--- src/rtl/alu_share_arb.sv ---
// Two-requester round-robin front end for a single shared W-bit ALU.
// One op in flight at a time: accept in IDLE, compute in EXEC, hold result in RESP.

module yAlu #(
    parameter int W = 32
) (
    input  logic [W-1:0] a,
    input  logic [W-1:0] b,
    input  logic [2:0]   op,
    output logic [W-1:0] z,
    output logic         zero,
    output logic         err
);

    logic [W-1:0] b_eff;
    logic [W-1:0] sum;
    logic         slt;

    // op[2] selects subtract mode; SUB and SLT share the single adder
    always_comb begin
        b_eff = op[2] ? ~b : b;
        sum   = a + b_eff + {{(W-1){1'b0}}, op[2]};
        slt   = (a[W-1] != b[W-1]) ? a[W-1] : sum[W-1];
    end

    always_comb begin
        z   = '0;
        err = 1'b0;
        case (op)
            3'b000:  z = a & b;
            3'b001:  z = a | b;
            3'b010:  z = sum;
            3'b110:  z = sum;
            3'b111:  z = {{(W-1){1'b0}}, slt};
            default: begin
                z   = '0;
                err = 1'b1;
            end
        endcase
        zero = (z == '0);
    end

endmodule

// state | meaning
// IDLE  | arbitrate; the granted requester sees ready and its op is latched
// EXEC  | ALU evaluates latched operands; result captured on the edge
// RESP  | result held with rsp_valid until the consumer takes it
module alu_share_arb #(
    parameter int W = 32
) (
    input  logic         clk,
    input  logic         rst_n,
    input  logic         req0_valid,
    output logic         req0_ready,
    input  logic [W-1:0] req0_a,
    input  logic [W-1:0] req0_b,
    input  logic [2:0]   req0_op,
    input  logic         req1_valid,
    output logic         req1_ready,
    input  logic [W-1:0] req1_a,
    input  logic [W-1:0] req1_b,
    input  logic [2:0]   req1_op,
    output logic         rsp_valid,
    input  logic         rsp_ready,
    output logic [W-1:0] rsp_z,
    output logic         rsp_zero,
    output logic         rsp_err,
    output logic         rsp_id
);

    typedef enum logic [1:0] {
        S_IDLE = 2'd0,
        S_EXEC = 2'd1,
        S_RESP = 2'd2
    } state_t;

    state_t       state_q, state_d;
    logic         last_grant_q, last_grant_d;
    logic [W-1:0] a_q, a_d;
    logic [W-1:0] b_q, b_d;
    logic [2:0]   op_q, op_d;
    logic         id_q, id_d;
    logic         rsp_valid_q, rsp_valid_d;
    logic [W-1:0] rsp_z_q, rsp_z_d;
    logic         rsp_zero_q, rsp_zero_d;
    logic         rsp_err_q, rsp_err_d;
    logic         rsp_id_q, rsp_id_d;

    logic         grant0;
    logic         grant1;
    logic [W-1:0] alu_z;
    logic         alu_zero;
    logic         alu_err;

    yAlu #(.W(W)) u_alu (
        .a    (a_q),
        .b    (b_q),
        .op   (op_q),
        .z    (alu_z),
        .zero (alu_zero),
        .err  (alu_err)
    );

    // Ties go to whichever requester was not served last
    always_comb begin
        grant0     = req0_valid && (!req1_valid || last_grant_q);
        grant1     = req1_valid && (!req0_valid || !last_grant_q);
        req0_ready = (state_q == S_IDLE) && grant0;
        req1_ready = (state_q == S_IDLE) && grant1;
    end

    always_comb begin
        state_d      = state_q;
        last_grant_d = last_grant_q;
        a_d          = a_q;
        b_d          = b_q;
        op_d         = op_q;
        id_d         = id_q;
        rsp_valid_d  = rsp_valid_q;
        rsp_z_d      = rsp_z_q;
        rsp_zero_d   = rsp_zero_q;
        rsp_err_d    = rsp_err_q;
        rsp_id_d     = rsp_id_q;

        case (state_q)
            S_IDLE: begin
                if (req0_ready) begin
                    a_d          = req0_a;
                    b_d          = req0_b;
                    op_d         = req0_op;
                    id_d         = 1'b0;
                    last_grant_d = 1'b0;
                    state_d      = S_EXEC;
                end else if (req1_ready) begin
                    a_d          = req1_a;
                    b_d          = req1_b;
                    op_d         = req1_op;
                    id_d         = 1'b1;
                    last_grant_d = 1'b1;
                    state_d      = S_EXEC;
                end
            end
            S_EXEC: begin
                rsp_z_d     = alu_z;
                rsp_zero_d  = alu_zero;
                rsp_err_d   = alu_err;
                rsp_id_d    = id_q;
                rsp_valid_d = 1'b1;
                state_d     = S_RESP;
            end
            S_RESP: begin
                if (rsp_ready) begin
                    rsp_valid_d = 1'b0;
                    state_d     = S_IDLE;
                end
            end
            default: begin
                rsp_valid_d = 1'b0;
                state_d     = S_IDLE;
            end
        endcase
    end

    always_ff @(posedge clk or negedge rst_n) begin
        if (!rst_n) begin
            state_q      <= S_IDLE;
            last_grant_q <= 1'b1;
            a_q          <= '0;
            b_q          <= '0;
            op_q         <= '0;
            id_q         <= 1'b0;
            rsp_valid_q  <= 1'b0;
            rsp_z_q      <= '0;
            rsp_zero_q   <= 1'b0;
            rsp_err_q    <= 1'b0;
            rsp_id_q     <= 1'b0;
        end else begin
            state_q      <= state_d;
            last_grant_q <= last_grant_d;
            a_q          <= a_d;
            b_q          <= b_d;
            op_q         <= op_d;
            id_q         <= id_d;
            rsp_valid_q  <= rsp_valid_d;
            rsp_z_q      <= rsp_z_d;
            rsp_zero_q   <= rsp_zero_d;
            rsp_err_q    <= rsp_err_d;
            rsp_id_q     <= rsp_id_d;
        end
    end

    assign rsp_valid = rsp_valid_q;
    assign rsp_z     = rsp_z_q;
    assign rsp_zero  = rsp_zero_q;
    assign rsp_err   = rsp_err_q;
    assign rsp_id    = rsp_id_q;

endmodule

--- config.mk ---
export PLATFORM = asap7
export DESIGN_NAME = alu_share_arb
export DESIGN_NICKNAME = d
export VERILOG_FILES = /design/src/rtl/alu_share_arb.sv
export SDC_FILE = /design/constraint.sdc
export NUM_CORES = 1
export LEC_CHECK = 0
export ABC_AREA = 1
export BUFFER_PORTS_ARGS = -buffer_cell BUFx2_ASAP7_75t_R
export CAP_MARGIN = 20
export CORE_AREA = 1 1 19.6 19.8
export CORNER = BC
export CTS_BUF_LIST = BUFx8_ASAP7_75t_R
export DETAILED_ROUTE_END_ITERATION = 10
export DIE_AREA = 0 0 20.6 20.8
export PLACE_DENSITY = 0.75
export SYNTH_ARGS = -nofsm -noshare
export SYNTH_HDL_FRONTEND = slang
export SYNTH_HIERARCHICAL = 1
export SYNTH_MINIMUM_KEEP_SIZE = 0
export SYNTH_SLANG_ARGS = --single-unit
--- constraint.sdc ---
# times in ps, capacitances in fF
create_clock -name clk -period 400 [get_ports clk]
set_input_delay 120 -clock clk [delete_from_list [all_inputs] [get_ports clk]]
set_output_delay 120 -clock clk [all_outputs]
set_load 0.5 [all_outputs]
--- asap7_excerpts/config.mk ---
# Excerpt of asap7/config.mk
# A value set with ?= is a default, which the design's own settings replace.
export DONT_USE_CELLS          = *x1p*_ASAP7* *xp*_ASAP7*
export DONT_USE_CELLS          += SDF* ICG*
export PLACE_DENSITY ?= 0.60
export MIN_ROUTING_LAYER       ?= M2
export MIN_CLK_ROUTING_LAYER   ?= M4
export MAX_ROUTING_LAYER       ?= M7
--- asap7_excerpts/tech.lef ---
# Excerpt of asap7/lef/asap7_tech_1x_201209.lef
LAYER M1
  TYPE ROUTING ;
  DIRECTION VERTICAL ;
  PITCH 0.036 ;
  WIDTH 0.018 ;
END M1
LAYER M2
  TYPE ROUTING ;
  DIRECTION HORIZONTAL ;
  WIDTH 0.018 ;
  PITCH 0.045 0.036 ;
END M2
LAYER M3
  TYPE ROUTING ;
  DIRECTION VERTICAL ;
  PITCH 0.036 ;
  WIDTH 0.018 ;
END M3
LAYER M4
  TYPE ROUTING ;
  DIRECTION HORIZONTAL ;
  PITCH 0.048 ;
  WIDTH 0.024 ;
END M4
LAYER M5
  TYPE ROUTING ;
  DIRECTION VERTICAL ;
  PITCH 0.048 ;
  WIDTH 0.024 ;
END M5
LAYER M6
  TYPE ROUTING ;
  DIRECTION HORIZONTAL ;
  PITCH 0.064 ;
  WIDTH 0.032 ;
END M6
LAYER M7
  TYPE ROUTING ;
  DIRECTION VERTICAL ;
  PITCH 0.064 ;
  WIDTH 0.032 ;
  TYPE ROUTING ;
  DIRECTION VERTICAL ;
END M7
# Excerpt of asap7/lef/asap7sc7p5t_28_R_1x_220121a.lef
SITE asap7sc7p5t
  CLASS CORE ;
  SIZE 0.054 BY 0.270 ;
END asap7sc7p5t
--- asap7_excerpts/setRC.tcl ---
# Excerpt of asap7/setRC.tcl
# Resistance in kohm and capacitance in fF, per um of wire. Final timing uses extracted values instead.
set_layer_rc -layer M2 -resistance 4.62311E-02 -capacitance 1.84542E-01
set_layer_rc -layer M3 -resistance 3.63251E-02 -capacitance 1.53955E-01
set_layer_rc -layer M4 -resistance 2.03083E-02 -capacitance 1.89434E-01
set_layer_rc -layer M5 -resistance 1.93005E-02 -capacitance 1.71593E-01
set_layer_rc -layer M6 -resistance 1.18619E-02 -capacitance 1.76146E-01
set_layer_rc -layer M7 -resistance 1.25311E-02 -capacitance 1.47030E-01
set_wire_rc -signal -resistance 3.23151E-02 -capacitance 1.73323E-01
set_wire_rc -clock -resistance 5.13971E-02 -capacitance 1.44549E-01
--- asap7_excerpts/cells.lib ---
/* An excerpt, not the whole library; the values are those that the flow read. Cells: for some kinds
   of gate, the type with the most instances after synthesis (run 1). It also covers part of the
   worst setup path after layout (run 1). Some of that path's arcs have their delay table, with only
   the index points near the path's slews and loads. The other tables are samples, cut to their
   first index points. All files have the units and conditions of the first. Everything else is left
   out. */
/* asap7/lib/NLDM/asap7sc7p5t_AO_RVT_FF_nldm_211120.lib.gz */
library (asap7sc7p5t_AO_RVT_FF_nldm_211120) {
  delay_model : table_lookup;
  capacitive_load_unit (1,ff);
  leakage_power_unit : "1pW";
  time_unit : "1ps";
  voltage_unit : "1V";
  nom_temperature : 0;
  nom_voltage : 0.77;
  operating_conditions (PVT_0P77V_0C) {
    process : 1;
    temperature : 0;
    voltage : 0.77;
  }
  lu_table_template (delay_template_7x7_x1) {
    variable_1 : input_net_transition;
    variable_2 : total_output_net_capacitance;
  }
  power_lut_template (power_template_7x7_x1) {
    variable_1 : input_transition_time;
    variable_2 : total_output_net_capacitance;
  }
  cell (AOI21x1_ASAP7_75t_R) {
    area : 0.11664;
    leakage_power () {
      value : 80.7926;
    }
    pin (Y) {
      direction : output;
      function : "(!A1 * !B) + (!A2 * !B)";
      timing () {
        related_pin : "A2";
        timing_sense : negative_unate;
        timing_type : combinational;
        cell_rise (delay_template_7x7_x1) {
          index_1 ("10, 20, 40");
          index_2 ("0.36, 0.72, 1.44");
          values ( \
            "7.76555, 8.77546, 10.6628", \
            "9.39493, 10.5845, 12.7651", \
            "11.7534, 13.1869, 15.8286" \
          );
        }
      }
      internal_power () {
        related_pin : "B";
        when : "(!A1 * !A2)";
        rise_power (power_template_7x7_x1) {
          index_1 ("5, 10");
          index_2 ("0.36, 0.72, 1.44");
          values ( \
            "0.3248, 0.329582, 0.334552", \
            "0.319334, 0.321987, 0.326667" \
          );
        }
      }
    }
    pin (A1) {
      direction : input;
      capacitance : 1.23979;
    }
    pin (A2) {
      direction : input;
      capacitance : 1.08977;
    }
    pin (B) {
      direction : input;
      capacitance : 1.24162;
    }
  }
}
/* asap7/lib/NLDM/asap7sc7p5t_INVBUF_RVT_FF_nldm_220122.lib.gz */
library (asap7sc7p5t_INVBUF_RVT_FF_nldm_211120) {
  cell (INVx1_ASAP7_75t_R) {
    area : 0.04374;
    leakage_power () {
      value : 32.6162;
    }
    pin (Y) {
      direction : output;
      function : "!A";
    }
    pin (A) {
      direction : input;
      capacitance : 0.683716;
    }
  }
}
/* asap7/lib/NLDM/asap7sc7p5t_OA_RVT_FF_nldm_211120.lib.gz */
library (asap7sc7p5t_OA_RVT_FF_nldm_211120) {
  power_lut_template (power_template_7x7_x1) {
    variable_1 : input_transition_time;
    variable_2 : total_output_net_capacitance;
  }
  cell (OAI21x1_ASAP7_75t_R) {
    area : 0.11664;
    leakage_power () {
      value : 91.5746;
    }
    pin (Y) {
      direction : output;
      function : "(!A1 * !A2) + (!B)";
      internal_power () {
        related_pin : "B";
        when : "(!A1 * A2)";
        rise_power (power_template_7x7_x1) {
          index_1 ("5, 10, 20");
          index_2 ("0.72, 1.44, 2.88");
          values ( \
            "0.448331, 0.457, 0.469057", \
            "0.437945, 0.443176, 0.454229", \
            "0.438069, 0.442039, 0.446175" \
          );
        }
      }
    }
    pin (A1) {
      direction : input;
      capacitance : 1.23921;
    }
    pin (A2) {
      direction : input;
      capacitance : 1.07892;
    }
    pin (B) {
      direction : input;
      capacitance : 1.37889;
    }
  }
}
/* asap7/lib/NLDM/asap7sc7p5t_SIMPLE_RVT_FF_nldm_211120.lib.gz */
library (asap7sc7p5t_SIMPLE_RVT_FF_nldm_250407) {
  lu_table_template (delay_template_7x7) {
    variable_1 : input_net_transition;
    variable_2 : total_output_net_capacitance;
  }
  cell (NAND2x1_ASAP7_75t_R) {
    area : 0.08748;
    cell_leakage_power : 73.0228;
    leakage_power () {
      value : 73.0228;
    }
    pin (Y) {
      direction : output;
      function : "(!A) + (!B)";
      timing () {
        related_pin : "A";
        timing_sense : negative_unate;
        timing_type : combinational;
        cell_rise (delay_template_7x7) {
          index_1 ("5, 10, 20, 40, 80");
          index_2 ("0.72, 1.44, 2.88, 5.76");
          values ( \
            "7.75494, 9.7572, 13.6493, 21.2951", \
            "9.39398, 11.4082, 15.3268, 23.0008", \
            "12.2943, 14.6909, 18.764, 26.4519", \
            "16.4925, 19.5726, 24.8797, 33.49", \
            "22.6271, 26.6672, 33.6571, 44.9163" \
          );
        }
      }
    }
    pin (A) {
      direction : input;
      capacitance : 1.07898;
    }
    pin (B) {
      direction : input;
      capacitance : 1.08055;
    }
  }
  cell (NOR2x1_ASAP7_75t_R) {
    area : 0.08748;
    cell_leakage_power : 45.8729;
    leakage_power () {
      value : 45.8729;
    }
    pin (Y) {
      direction : output;
      function : "(!A * !B)";
      timing () {
        related_pin : "B";
        timing_sense : negative_unate;
        timing_type : combinational;
        cell_fall (delay_template_7x7) {
          index_1 ("10, 20, 40, 80");
          index_2 ("2.88, 5.76, 11.52");
          values ( \
            "12.5792, 19.3799, 32.7821", \
            "15.6103, 22.5113, 35.9617", \
            "20.0074, 28.5541, 42.3803", \
            "25.8586, 37.1815, 54.4579" \
          );
        }
      }
    }
    pin (A) {
      direction : input;
      capacitance : 1.08944;
    }
    pin (B) {
      direction : input;
      capacitance : 1.10419;
    }
  }
}
/* asap7/lib/NLDM/asap7sc7p5t_SEQ_RVT_FF_nldm_220123.lib */
library (asap7sc7p5t_SEQ_RVT_FF_nldm_220123) {
  lu_table_template (delay_template_7x7) {
    variable_1 : input_net_transition;
    variable_2 : total_output_net_capacitance;
  }
  cell (DFFASRHQNx1_ASAP7_75t_R) {
    area : 0.37908;
    pin (QN) {
      direction : output;
      function : "IQN";
      timing () {
        related_pin : "CLK";
        timing_sense : non_unate;
        timing_type : rising_edge;
        cell_fall (delay_template_7x7) {
          index_1 ("10, 20");
          index_2 ("0.72, 1.44, 2.88");
          values ( \
            "38.0546, 41.9779, 48.2945", \
            "40.8568, 44.7739, 51.0991" \
          );
        }
      }
    }
    pin (CLK) {
      direction : input;
      capacitance : 0.503152;
    }
    pin (D) {
      direction : input;
      capacitance : 0.623429;
    }
    pin (RESETN) {
      direction : input;
      capacitance : 0.802909;
    }
    pin (SETN) {
      direction : input;
      capacitance : 1.16446;
    }
    ff (IQN,IQNN) {
      clear : "!SETN";
      clocked_on : "CLK";
      next_state : "!D";
      preset : "!RESETN";
    }
  }
}
# == Use of the excerpt's cells after synthesis (run 1) ==
# synth_cell_usage
lib_cell,n,area_um2
INVx1,261,11.416
NAND2x1,162,14.172
AOI21x1,158,18.429
OAI21x1,141,16.446
NOR2x1,120,10.498
DFFASRHQNx1,107,40.562
types not in the excerpt (27),379,42.355
all cells,1328,153.877

# == Slew, load and delay along the final worst setup path (run 1) ==
# With extracted wires. A load is pins plus wire; the timer also models wire resistance, so a delay can differ from the table's value at that load.
# layout_launch
kind,reg2reg
launch_clk_at_ps,44.3
# layout_arcs
lib_cell,pins,edge_in_out,input_wire_delay_ps,input_transition_ps,load_cap_fF,cell_delay_ps,out_arrival_ps
DFFASRHQNx1,CLK->QN,rise->fall,0.0,17.7,0.78,40.5,84.9
INVx1,A->Y,fall->rise,0.1,14.5,2.14,12.0,96.9
BUFx3,A->Y,rise->rise,0.1,16.5,23.13,32.0,129.1
XOR2x2,A->Y,rise->rise,8.0,58.0,3.65,37.6,174.7
XNOR2x2,B->Y,rise->rise,0.3,16.4,5.69,29.3,204.3
NOR2x1,B->Y,rise->fall,0.5,22.3,3.77,18.1,222.9
NAND2x1,A->Y,fall->rise,0.4,25.5,3.60,22.3,245.6
NOR2x1,A->Y,rise->fall,0.3,29.5,1.79,15.9,261.7
AND2x2,B->Y,fall->fall,0.1,17.8,1.07,17.5,279.3
NAND2x1,A->Y,fall->rise,0.0,6.4,2.61,13.3,292.7
NAND2x1,A->Y,rise->fall,0.1,22.1,1.22,9.1,301.9
AOI21x1,A2->Y,fall->rise,0.1,12.1,1.26,10.6,312.6
AOI21x1,A2->Y,rise->fall,0.2,24.0,1.93,11.6,324.3
NAND2x1,A->Y,fall->rise,0.2,16.0,1.18,12.5,337.0
NOR2x1,A->Y,rise->fall,0.1,13.8,1.51,11.5,348.6
NAND3x1,B->Y,fall->rise,0.2,13.1,2.11,15.7,364.4
NOR2x2,A->Y,rise->fall,0.2,23.1,0.70,9.9,374.5
AO21x1,A1->Y,fall->fall,0.1,10.0,0.74,15.8,390.4
# layout_path_end
t_arrival_ps,390.4
required_time_ps,439.0
slack_ps,48.6

==> results of run 1 <==
## registers in the layout, indices dropped and copies added, names as in the netlist
signal and cells:
a_q 32, b_q 32, rsp_z 32, op_q 3
state_q 2, id_q 1, last_grant_q 1, rsp_err 1
rsp_id 1, rsp_valid 1, rsp_zero 1
## worst register-to-register path, stage delays in order, from the launching register on
cell and delay, ps:
DFFASRHQNx1 41, INVx1 12, BUFx3 32, XOR2x2 46
XNOR2x2 30, NOR2x1 19, NAND2x1 23, NOR2x1 16
AND2x2 18, NAND2x1 13, NAND2x1 9, AOI21x1 11
AOI21x1 12, NAND2x1 13, NOR2x1 12, NAND3x1 16
NOR2x2 10, AO21x1 16
## kinds of logic (layout without fill, tap and decap cells)
| logic type | Yosys count | after routing | share of synthesized area [%] |
|---|---|---|---|
| AOI/OAI and AO/OA | 356 | 356 | 26.19 |
| and+or+nand+nor | 427 | 427 | 25.44 |
| other | 1 | 107 | 0.02843 |
| DFF | 107 | 107 | 26.36 |
| adders and majority gates | 31 | 31 | 2.691 |
| buffers and inverters | 329 | 477 | 11.22 |
| xor gates and xnor gates | 77 | 77 | 8.073 |
## per-layer routing
layer,vias up,wire [microns],global-route usage [%]
M1,4510,-,-
M2,6036,1307,23.62
M3,673,1490,17.33
M4,99,374,2.878
M5,0,119,2.403
M6,0,0,0
M7,-,0,0
## worst paths after layout
kind | endpoint | slack [ps]
max | rsp_zero | 49
max in group asynchronous | b_q[11] | 217
max reg2reg | rsp_zero | 49
min in group asynchronous | rsp_z[24] | 103
min reg2reg | id_q | 47
min | id_q | 47
## metrics by stage
step	hold slack [ps]	worst slack, ps
after global routing	49.57	38.69
after detailed placement	47.46	58.79
after global placement	46.70	62.84
final	47.45	48.60
after CTS	47.61	54.33
after floorplan	45.42	63.83
## final cells by class
class	count	share of cell area (%)
tap	138	2.309
multi-input combinational	891	55.16
inverter	267	6.752
tie	107	2.686
clock inverter	6	0.2761
clock buffer	10	1.004
timing repair buffer	194	8.534
sequential	107	23.28
## layout by cell type, fill, tap and decap left out
master / synthesis / routed
NAND2x1: 162 / 162
FAx1: 1 / 1
INVx5: 0 / 2
XOR2x2: 47 / 47
OAI21x1: 141 / 141
BUFx8: 0 / 10
AND2x2: 36 / 36
MAJx2: 30 / 30
OR4x1: 1 / 1
NAND3x1: 8 / 8
NOR2x1: 120 / 118
OA211x2: 1 / 1
INVx4: 0 / 2
AO21x1: 43 / 43
OA21x2: 8 / 8
DFFASRHQNx1: 107 / 107
OAI22x1: 1 / 1
XNOR2x2: 25 / 25
NOR2x2: 10 / 12
AOI22x1: 4 / 4
XOR2x1: 3 / 3
OR2x2: 13 / 13
INVx2: 6 / 7
BUFx3: 9 / 10
TIEHIx1: 1 / 107
INVx1: 261 / 262
BUFx6f: 5 / 8
BUFx2: 43 / 176
NOR3x1: 2 / 2
AND3x1: 67 / 67
NAND2x2: 8 / 8
XNOR2x1: 2 / 2
AOI21x1: 158 / 158
==> summary.txt, run 1 <==
Layout
  – Utilization after layout: 50.50%
  – Filler instances: 1867
  – Area growth syn-to-layout: 13.25%
  – Fraction of final layout cells sized beyond drive strength 1: 24.97%
  – Count of nets after finishing: 1717
  – Final standard cell count with taps included and fillers excluded: 1720
  – Final Instance Area: 174.3 sq um
  – Area taken by flip-flops and latches: 40.56 sq um
  – Area used by multi-input combinational logic: 96.13 sq um
  – Antenna diode instance count: 0

Drt
  – Via density: 6.580
  – DR WL/cell: 1.913 microns
  – Final WL: 3.291 mm
  – First-pass iteration count of the detailed router: 4
  – Number of routed nets with antenna violations: 0
  – Detailed-route via count: 11320
  – Number of DRC violations after detailed-routing iteration 0: 206
  – Number of remaining DRC errors: 0

Placed design
  – Port-buffer cells: 176
  – Cell area after placement: 172.0 sq um
  – Final GP Congestion: 0.6483
  – HPWL after detailed placement: 2.738 mm
  – Total instance count after detailed placement: 1704

Clock tree
  – Setup repair bufs after CTS: 0
  – Buffers from clock root to sink, at most: 2
  – Latest clock arrival within the worst-skew pair: 45 ps
  – Post-cts gate resize count: 0
  – Post-CTS Hold Fix Bufs: 0
  – Sink Count: 107
  – CTS tree: built
  – Maximum level of the CTS H-tree: 3
  – Clock Tree Root: BUFx8
  – Clock input transition at the sequential cells of the worst setup and hold paths: 18 ps
  – Number of buffers added by the clock tree synthesis step: 9

Timing
  – Total negative setup slack: 0 ps
  – Final setup violation count: 0
  – Tcrit/Tclk final: 87.85%
  – Minimum period implied by the final worst setup slack: 351.4 ps
  – Achievable Freq: 2.846 GHz
  – Max Transition Viols Final: 0
  – Setup repair after global routing missed its margin: no
  – Transition at the pin with the smallest max-transition slack: 179.4 ps
  – Number of endpoints with negative hold slack in the final report: 0
  – Headroom to the max-slew limit: 43.92%
  – Max Clock Skew: 3.656 ps

Floorplan
  – Standard cell core area: 345.1 sq um
  – Effective utilization at floorplan: 44.59%
  – Number of rows in the core area: 69
  – Number of top-level pins: 177
  – Die Footprint: 428.5 sq um
  – Width of the die: 20.60 microns
  – Chip height: 20.80 microns

Setup path
  – Worst reg2reg startpoint: op_q[2]
  – Arrival time of data at the critical path endpoint: 390 ps
  – Family with the most delay on the worst path: simple AND/OR/NAND/NOR gates
  – Critical path launch point: op_q[2]
  – Data required time of the worst path: 439 ps
  – Buffers and inverters on the worst path: 2
  – Slowest Stage Delay on Critical Path: 41 ps
  – Cell Chain, Critical Path: INVx1 -> BUFx3 -> XOR2x2 -> XNOR2x2 -> NOR2x1 -> NAND2x1 -> NOR2x1 -> AND2x2 -> NAND2x1 -> NAND2x1 -> AOI21x1 -> AOI21x1 -> NAND2x1 -> NOR2x1 -> NAND3x1 -> NOR2x2 -> AO21x1
  – Critical Path End Type: flop
  – Highest fanout seen on the critical path: 20
  – Highest-delay cell along the critical path: DFFASRHQNx1
  – Critical setup path kind: reg -> reg
  – Top cell by count, worst path: NAND2x1
  – Cell depth of the worst setup path: 17
  – Kind of launch point of the worst setup path: flop
  – Worst r2r path cells: 17

Worst hold path
  – Cells on Worst Hold Path: 2
  – Class of the tightest hold or removal check: reg -> reg
  – Hold Startpoint: id_q

Synthesis
  – Area of the mapped netlist: 153.9 sq um
  – Post-synth ARST share: 100.0%
  – Count of warnings emitted by yosys: 33
  – Largest cells by area after synthesis: DFFASRHQNx1, AOI21x1, OAI21x1
  – Syn Area/Cell: 0.1159 sq um
  – Gate count after technology mapping: 1328
  – Cell accounting for the most synthesized area: DFFASRHQNx1
  – Most frequently used cell type in the post-synthesis netlist: INVx1
  – Primary flip-flop cell chosen by synthesis mapping: DFFASRHQNx1
  – Number of flip-flops and latches in the synthesized netlist: 107
  – Commonest cells post-synth: INVx1, NAND2x1, AOI21x1, OAI21x1, NOR2x1
  – Count of different cell masters after synthesis: 33
  – Sequential cell area fraction in the yosys report: 26.36%
  – Area fraction of the dominant cell type after synthesis: 26.36%

Run
  – Number of max-cap violations: 0

GRT
  – Via count of the first global-routing pass: 10590
  – Grt total ovfl: 0
  – Combined global-route utilization of all metal layers: 9.428%
  – Global-route wire length before repair: 5.267 mm
  – Pin count of the biggest net entering global routing: 70

Run status
  – Run status: finished, final reports clean
Power of run 1 is not shown: default switching activity piles up to over one toggle a cycle in this logic, so the estimate is an artifact.
==> inputs of run 2 (changes only) <==
- CAP_MARGIN: 20 -> unset
- CORE_AREA: 1 1 19.6 19.8 -> 1 1 17.6 17.8
- DIE_AREA: 0 0 20.6 20.8 -> 0 0 18.6 18.8
- PLACE_DENSITY: 0.75 -> 0.88
==> run 2 against run 1 <==
- count of clock-buffer cells in the layout is the same
- critical path depth did not move
- clock skew is 0.081 ps lower
- worst setup slack gained 4.1 ps
- flip-flop and latch count unchanged
- sequential share of layout area up 0.082 points
- cell count down 1.0%
- design area is 0.35% lower
- largest cell class unchanged
==> summary.txt, run 2 (synthesized netlist as in run 1, its figures left out) <==
Run status
  – Run status: finished, final reports clean (unchanged)

Clock tree
  – Maximum level of the CTS H-tree: 3 (unchanged)
  – Sink Count: 107 (unchanged)
  – Clock Tree Root: BUFx8 (unchanged)
  – Number of buffers added by the clock tree synthesis step: 9 (unchanged)
  – Post-CTS Hold Fix Bufs: 0 (unchanged)
  – Latest clock arrival within the worst-skew pair: 45 ps (about the same)
  – Buffers from clock root to sink, at most: 2 (unchanged)
  – Clock input transition at the sequential cells of the worst setup and hold paths: 16 ps (was 18 ps)
  – Setup repair bufs after CTS: 0 (unchanged)
  – Post-cts gate resize count: 0 (unchanged)
  – CTS tree: built (unchanged)

Worst hold path
  – Class of the tightest hold or removal check: reg -> reg (unchanged)
  – Worst min-delay path endpoint: id_q (unchanged)
  – Hold Startpoint: id_q (unchanged)
  – Cells on Worst Hold Path: 2 (unchanged)

Layout
  – Most frequent cells in the layout: INVx1, BUFx2, NAND2x1, AOI21x1, OAI21x1 (unchanged)
  – Utilization after layout: 63.81% (was 50.50%)
  – Commonest non-fill, non-tap cell in the layout: INVx1 (unchanged)
  – Filler instances: 1449 (was 1867)
  – Antenna diode instance count: 0 (unchanged)
  – Count of nets after finishing: 1715 (was 1717)
  – Fraction of final layout cells sized beyond drive strength 1: 24.87% (was 24.97%)
  – Area growth syn-to-layout: 12.85% (was 13.25%)

GRT
  – Grt total ovfl: 0 (unchanged)
  – Global-route wire length before repair: 5.041 mm (was 5.267 mm)
  – Via count of the first global-routing pass: 10440 (was 10590)
  – Pin count of the biggest net entering global routing: 70 (unchanged)
  – Combined global-route utilization of all metal layers: 11.08% (was 9.428%)

Drt
  – Number of DRC violations after detailed-routing iteration 0: 177 (was 206)
  – Number of routed nets with antenna violations: 0 (unchanged)
  – Number of remaining DRC errors: 0 (unchanged)
  – DR WL/cell: 1.851 microns (was 1.913 microns)
  – First-pass iteration count of the detailed router: 4 (unchanged)
  – Final WL: 3.150 mm (was 3.291 mm)
  – Detailed-route via count: 11410 (was 11320)
  – Routed wire length on M3: 1.455 mm (was 1.490 mm)
  – DRT M2 WL: 1.197 mm (was 1.307 mm)
  – Length of routed M4 wiring: 386 microns (was 374 microns)
  – Via density: 6.702 (was 6.580)

Setup path
  – Worst reg2reg startpoint: op_q[2] (unchanged)
  – Crit Reg-Reg Endpoint: rsp_zero (unchanged)
  – Critical path launch point: op_q[2] (unchanged)
  – Worst r2r path cells: 17 (unchanged)
  – Data required time of the worst path: 440 ps (was 439 ps)
  – Critical Path End Type: flop (unchanged)
  – Arrival time of data at the critical path endpoint: 387 ps (was 390 ps)
  – Highest fanout seen on the critical path: 18 (was 20)
  – Critical setup path kind: reg -> reg (unchanged)
  – Register-to-Register Setup Slack: 53 ps (was 49 ps)
  – Kind of launch point of the worst setup path: flop (unchanged)

Timing
  – Max Transition Viols Final: 0 (unchanged)
  – Total negative setup slack: 0 ps (unchanged)
  – Headroom to the max-slew limit: 39.73% (was 43.92%)
  – Number of endpoints with negative hold slack in the final report: 0 (unchanged)
  – Achievable Freq: 2.879 GHz (was 2.846 GHz)
  – Transition at the pin with the smallest max-transition slack: 192.9 ps (was 179.4 ps)
  – Setup repair after global routing missed its margin: no (unchanged)
  – Tcrit/Tclk final: 86.83% (was 87.85%)
  – Minimum period implied by the final worst setup slack: 347.3 ps (was 351.4 ps)
  – Max Clock Skew: 3.575 ps (was 3.656 ps)
  – Final setup violation count: 0 (unchanged)

Floorplan
  – Die Footprint: 349.7 sq um (was 428.5 sq um)
  – Width of the die: 18.60 microns (was 20.60 microns)
  – Effective utilization at floorplan: 56.54% (was 44.59%)
  – Number of rows in the core area: 61 (was 69)
  – Standard cell core area: 272.2 sq um (was 345.1 sq um)
  – Number of top-level pins: 177 (unchanged)
  – Chip height: 18.80 microns (was 20.80 microns)

Placed design
  – Final GP Congestion: 0.5913 (was 0.6483)
  – Port-buffer cells: 176 (unchanged)
  – HPWL after detailed placement: 2.618 mm (was 2.738 mm)

Run
  – Number of max-cap violations: 0 (unchanged)
-- run 2: cell count changes in the layout (fill, tap and decap cells not counted) --
cell          change
BUFx6f            -3
BUFx3             +1
CKINVDCx5p33      +1
INVx3             +1
INVx4             -1
INVx5             -1
-- run 2: layer usage --
metal	part of all wire (%)	track usage, %	up-vias
M2	38	27.66	6054
M5	3.6	3.064	0
M4	12	3.049	107
M6	0	0	0
M7	0	0	-
M3	46	20.86	740
M1	-	-	4506
-- run 2: worst max-delay path by stage --
stage | endpoint | slack (ps) | depth (start not counted)
finish | rsp_zero | 53 | 17
detailed placement | rsp_zero | 59 | 17
CTS | rsp_zero | 56 | 17
global route | rsp_zero | 41 | 18
floorplan | rsp_zero | 64 | 20
global placement | rsp_zero | 65 | 17
-- run 2: area by class of cell --
cell class	instances	area, sq um	share of cell area, %
clock buffer	10	1.750	1.008
tap	122	3.558	2.049
timing repair buffer	192	14.52	8.363
sequential	107	40.56	23.36
inverter	267	11.77	6.776
tie	107	4.680	2.695
multi-input combinational	891	96.13	55.36
clock inverter	6	0.6853	0.3946
-- run 2: critical path: stages (launching register included) --
cell and delay, ps:
DFFASRHQNx1 40, INVx1 12, BUFx3 30, XOR2x2 36
XNOR2x2 30, NOR2x1 19, NAND2x1 22, NOR2x1 16
AND2x2 18, NAND2x1 13, NAND2x1 9, AOI21x1 11
AOI21x1 12, NAND2x1 13, NOR2x1 12, NAND3x1 16
NOR2x2 10, AO21x1 16
-- run 2: stage by stage --
step / instances / instance area [sq um] / setup WS [ps] / hold WS [ps]
after global routing: 1702 / 173.6 / 41.22 / 50.26
final: 1702 / 173.6 / 52.66 / 46.94
after floorplan: 1434 / 158.5 / 63.83 / 45.42
after global placement: 1686 / 171.2 / 65.31 / 46.88
after detailed placement: 1686 / 171.2 / 59.38 / 47.18
after CTS: 1702 / 173.6 / 55.89 / 47.30
Power of run 2 is left out for the same reason.
==> inputs of run 3 (changes only) <==
- BUFFER_PORTS_ARGS: -buffer_cell BUFx2_ASAP7_75t_R -> unset
- DONT_BUFFER_PORTS: unset -> 1
- PLACE_DENSITY: 0.88 -> 0.82
==> run 3 against run 2 <==
- die area is the same
- core utilization shrank 5.0 points
- design area shrank 7.8%
- hold slack lost 0.052 ps
- count of clock-buffer cells in the layout shrank 1
- sequential share of layout area grew 2.0 points
- wire length shrank 3.1%
- global-route usage shrank 0.18 points
- critical path type unchanged
- critical endpoint unchanged
==> summary.txt, run 3 (synthesized netlist as in run 1, its figures left out) <==
Drt
  – Detailed-route via count: 10630 (was 11410)
  – DR WL/cell: 2.005 microns (was 1.851 microns)
  – DRT M2 WL: 1.202 mm (was 1.197 mm)
  – Length of routed M4 wiring: 382 microns (was 386 microns)
  – First-pass iteration count of the detailed router: 3 (was 4)
  – Final WL: 3.052 mm (was 3.150 mm)
  – Number of routed nets with antenna violations: 0 (unchanged)
  – Via density: 6.986 (was 6.702)
  – Number of remaining DRC errors: 0 (unchanged)
  – Number of DRC violations after detailed-routing iteration 0: 180 (was 177)
  – DR top layer: M5 (unchanged)
  – Routed wire length on M3: 1.356 mm (was 1.455 mm)

Timing
  – Headroom to the max-slew limit: 43.76% (was 39.73%)
  – Setup repair after global routing missed its margin: no (unchanged)
  – Worst hold margin: 46.88 ps (was 46.94 ps)
  – Tcrit/Tclk final: 90.24% (was 86.83%)
  – Final setup violation count: 0 (unchanged)
  – Max Clock Skew: 4.386 ps (was 3.575 ps)
  – Number of endpoints with negative hold slack in the final report: 0 (unchanged)
  – Max Transition Viols Final: 0 (unchanged)
  – Total negative setup slack: 0 ps (unchanged)
  – Achievable Freq: 2.770 GHz (was 2.879 GHz)
  – Minimum period implied by the final worst setup slack: 361.0 ps (was 347.3 ps)
  – Transition at the pin with the smallest max-transition slack: 180.0 ps (was 192.9 ps)

Layout
  – Area growth syn-to-layout: 4.075% (was 12.85%)
  – Utilization after layout: 58.85% (was 63.81%)
  – Count of nets after finishing: 1535 (was 1715)
  – Most frequent cells in the layout: INVx1, NAND2x1, AOI21x1, OAI21x1, NOR2x1 (was INVx1, BUFx2, NAND2x1, AOI21x1, OAI21x1)
  – Commonest non-fill, non-tap cell in the layout: INVx1 (unchanged)
  – Fraction of final layout cells sized beyond drive strength 1: 15.21% (was 24.87%)
  – Antenna diode instance count: 0 (unchanged)

Worst hold path
  – Class of the tightest hold or removal check: reg -> reg (unchanged)

Clock tree
  – Setup repair bufs after CTS: 0 (unchanged)
  – Number of buffers added by the clock tree synthesis step: 9 (unchanged)
  – Sink Count: 107 (unchanged)
  – Post-cts gate resize count: 0 (unchanged)
  – CTS tree: built (unchanged)
  – Clock input transition at the sequential cells of the worst setup and hold paths: 15 ps (was 16 ps)
  – Post-CTS Hold Fix Bufs: 0 (unchanged)
  – Maximum level of the CTS H-tree: 3 (unchanged)
  – Latest clock arrival within the worst-skew pair: 45 ps (about the same)
  – Clock Tree Root: BUFx8 (unchanged)
  – Buffers from clock root to sink, at most: 2 (unchanged)

Placed design
  – HPWL after detailed placement: 2.495 mm (was 2.618 mm)
  – Port-buffer cells: 0 (was 176)
  – Final GP Congestion: 0.6096 (was 0.5913)

GRT
  – Combined global-route utilization of all metal layers: 10.90% (was 11.08%)
  – Via count of the first global-routing pass: 9890 (was 10440)
  – Pin count of the biggest net entering global routing: 108 (was 70)
  – Grt total ovfl: 0 (unchanged)
  – Global-route wire length before repair: 4.920 mm (was 5.041 mm)

Floorplan
  – Standard cell core area: 272.2 sq um (unchanged)
  – Number of top-level pins: 177 (unchanged)
  – Width of the die: 18.60 microns (unchanged)
  – Die Footprint: 349.7 sq um (unchanged)
  – Effective utilization at floorplan: 56.54% (unchanged)
  – Chip height: 18.80 microns (unchanged)
  – Number of rows in the core area: 61 (unchanged)

Setup path
  – Arrival time of data at the critical path endpoint: 401 ps (was 387 ps)
  – Critical setup path kind: reg -> reg (unchanged)
  – Kind of launch point of the worst setup path: flop (unchanged)
  – Critical Path End Type: flop (unchanged)
  – Highest fanout seen on the critical path: 40 (was 18)
  – Data required time of the worst path: 440 ps (about the same)

Run
  – Number of max-cap violations: 0 (unchanged)

Run status
  – Run status: finished, final reports clean (unchanged)
==> run 3: changes by cell type in the layout (fill, tap and decap cells not counted), sizes merged <==
cell     before  now
BUF         202   21
INV         272  274
CKINVDC       1    0
==> run 3: routing by layer <==
layer	up-vias	GRT usage, %
M7	-	0
M6	0	0
M5	0	2.911
M4	102	3.194
M3	675	19.53
M2	5711	28.32
M1	4145	-
==> run 3: final cells by class <==
type	instances	area, sq um
tie cells	107	4.680
clock inverters	7	0.5395
repair buffers	12	1.341
clock buffers	9	1.575
flip-flops and latches	107	40.56
multi-input cells	891	96.13
inverters	267	11.77
fillers	1450	112.0
well taps	122	3.558
==> run 3: path summary, 6_finish.rpt <==
| check | from | endpoint | slack, ps | cells after the start |
|---|---|---|---|---|
| max in group asynchronous | rst_n | rsp_z[21] | 300 | 0 |
| worst min register to register | id_q | id_q | 47 | 2 |
| worst min-delay path | id_q | id_q | 47 | 2 |
| worst max-delay path | op_q[2] | rsp_zero | 39 | 18 |
| worst max register to register | op_q[2] | rsp_zero | 39 | 18 |
| min in group asynchronous | rst_n | a_q[4] | 57 | 0 |
==> run 3: through the flow <==
stage          worst slack, ps  instances  cell area [sq um]
2_1_floorplan            63.83       1434              158.5
3_3_place_gp             50.38       1506              158.0
3_5_place_dp             45.59       1506              158.0
4_1_cts                  42.90       1522              160.1
5_1_grt                  23.25       1522              160.1
6_report                 39.04       1522              160.1
==> run 3: critical path, cell delays in order (launching register included) <==
cell and delay (ps):
DFFASRHQNx1 40, INVx1 8, BUFx6f 27, INVx2 17, OAI21x1 12, INVx1 17, FAx1 26, NAND3x1 25
NOR2x1 12, OAI21x1 19, NOR2x1 20, OAI21x1 17, AOI21x1 13, XNOR2x1 17, OAI21x1 13, NOR2x1 14
NAND3x1 18, NOR2x2 10, AO21x1 16
Power of run 3 is left out for the same reason.
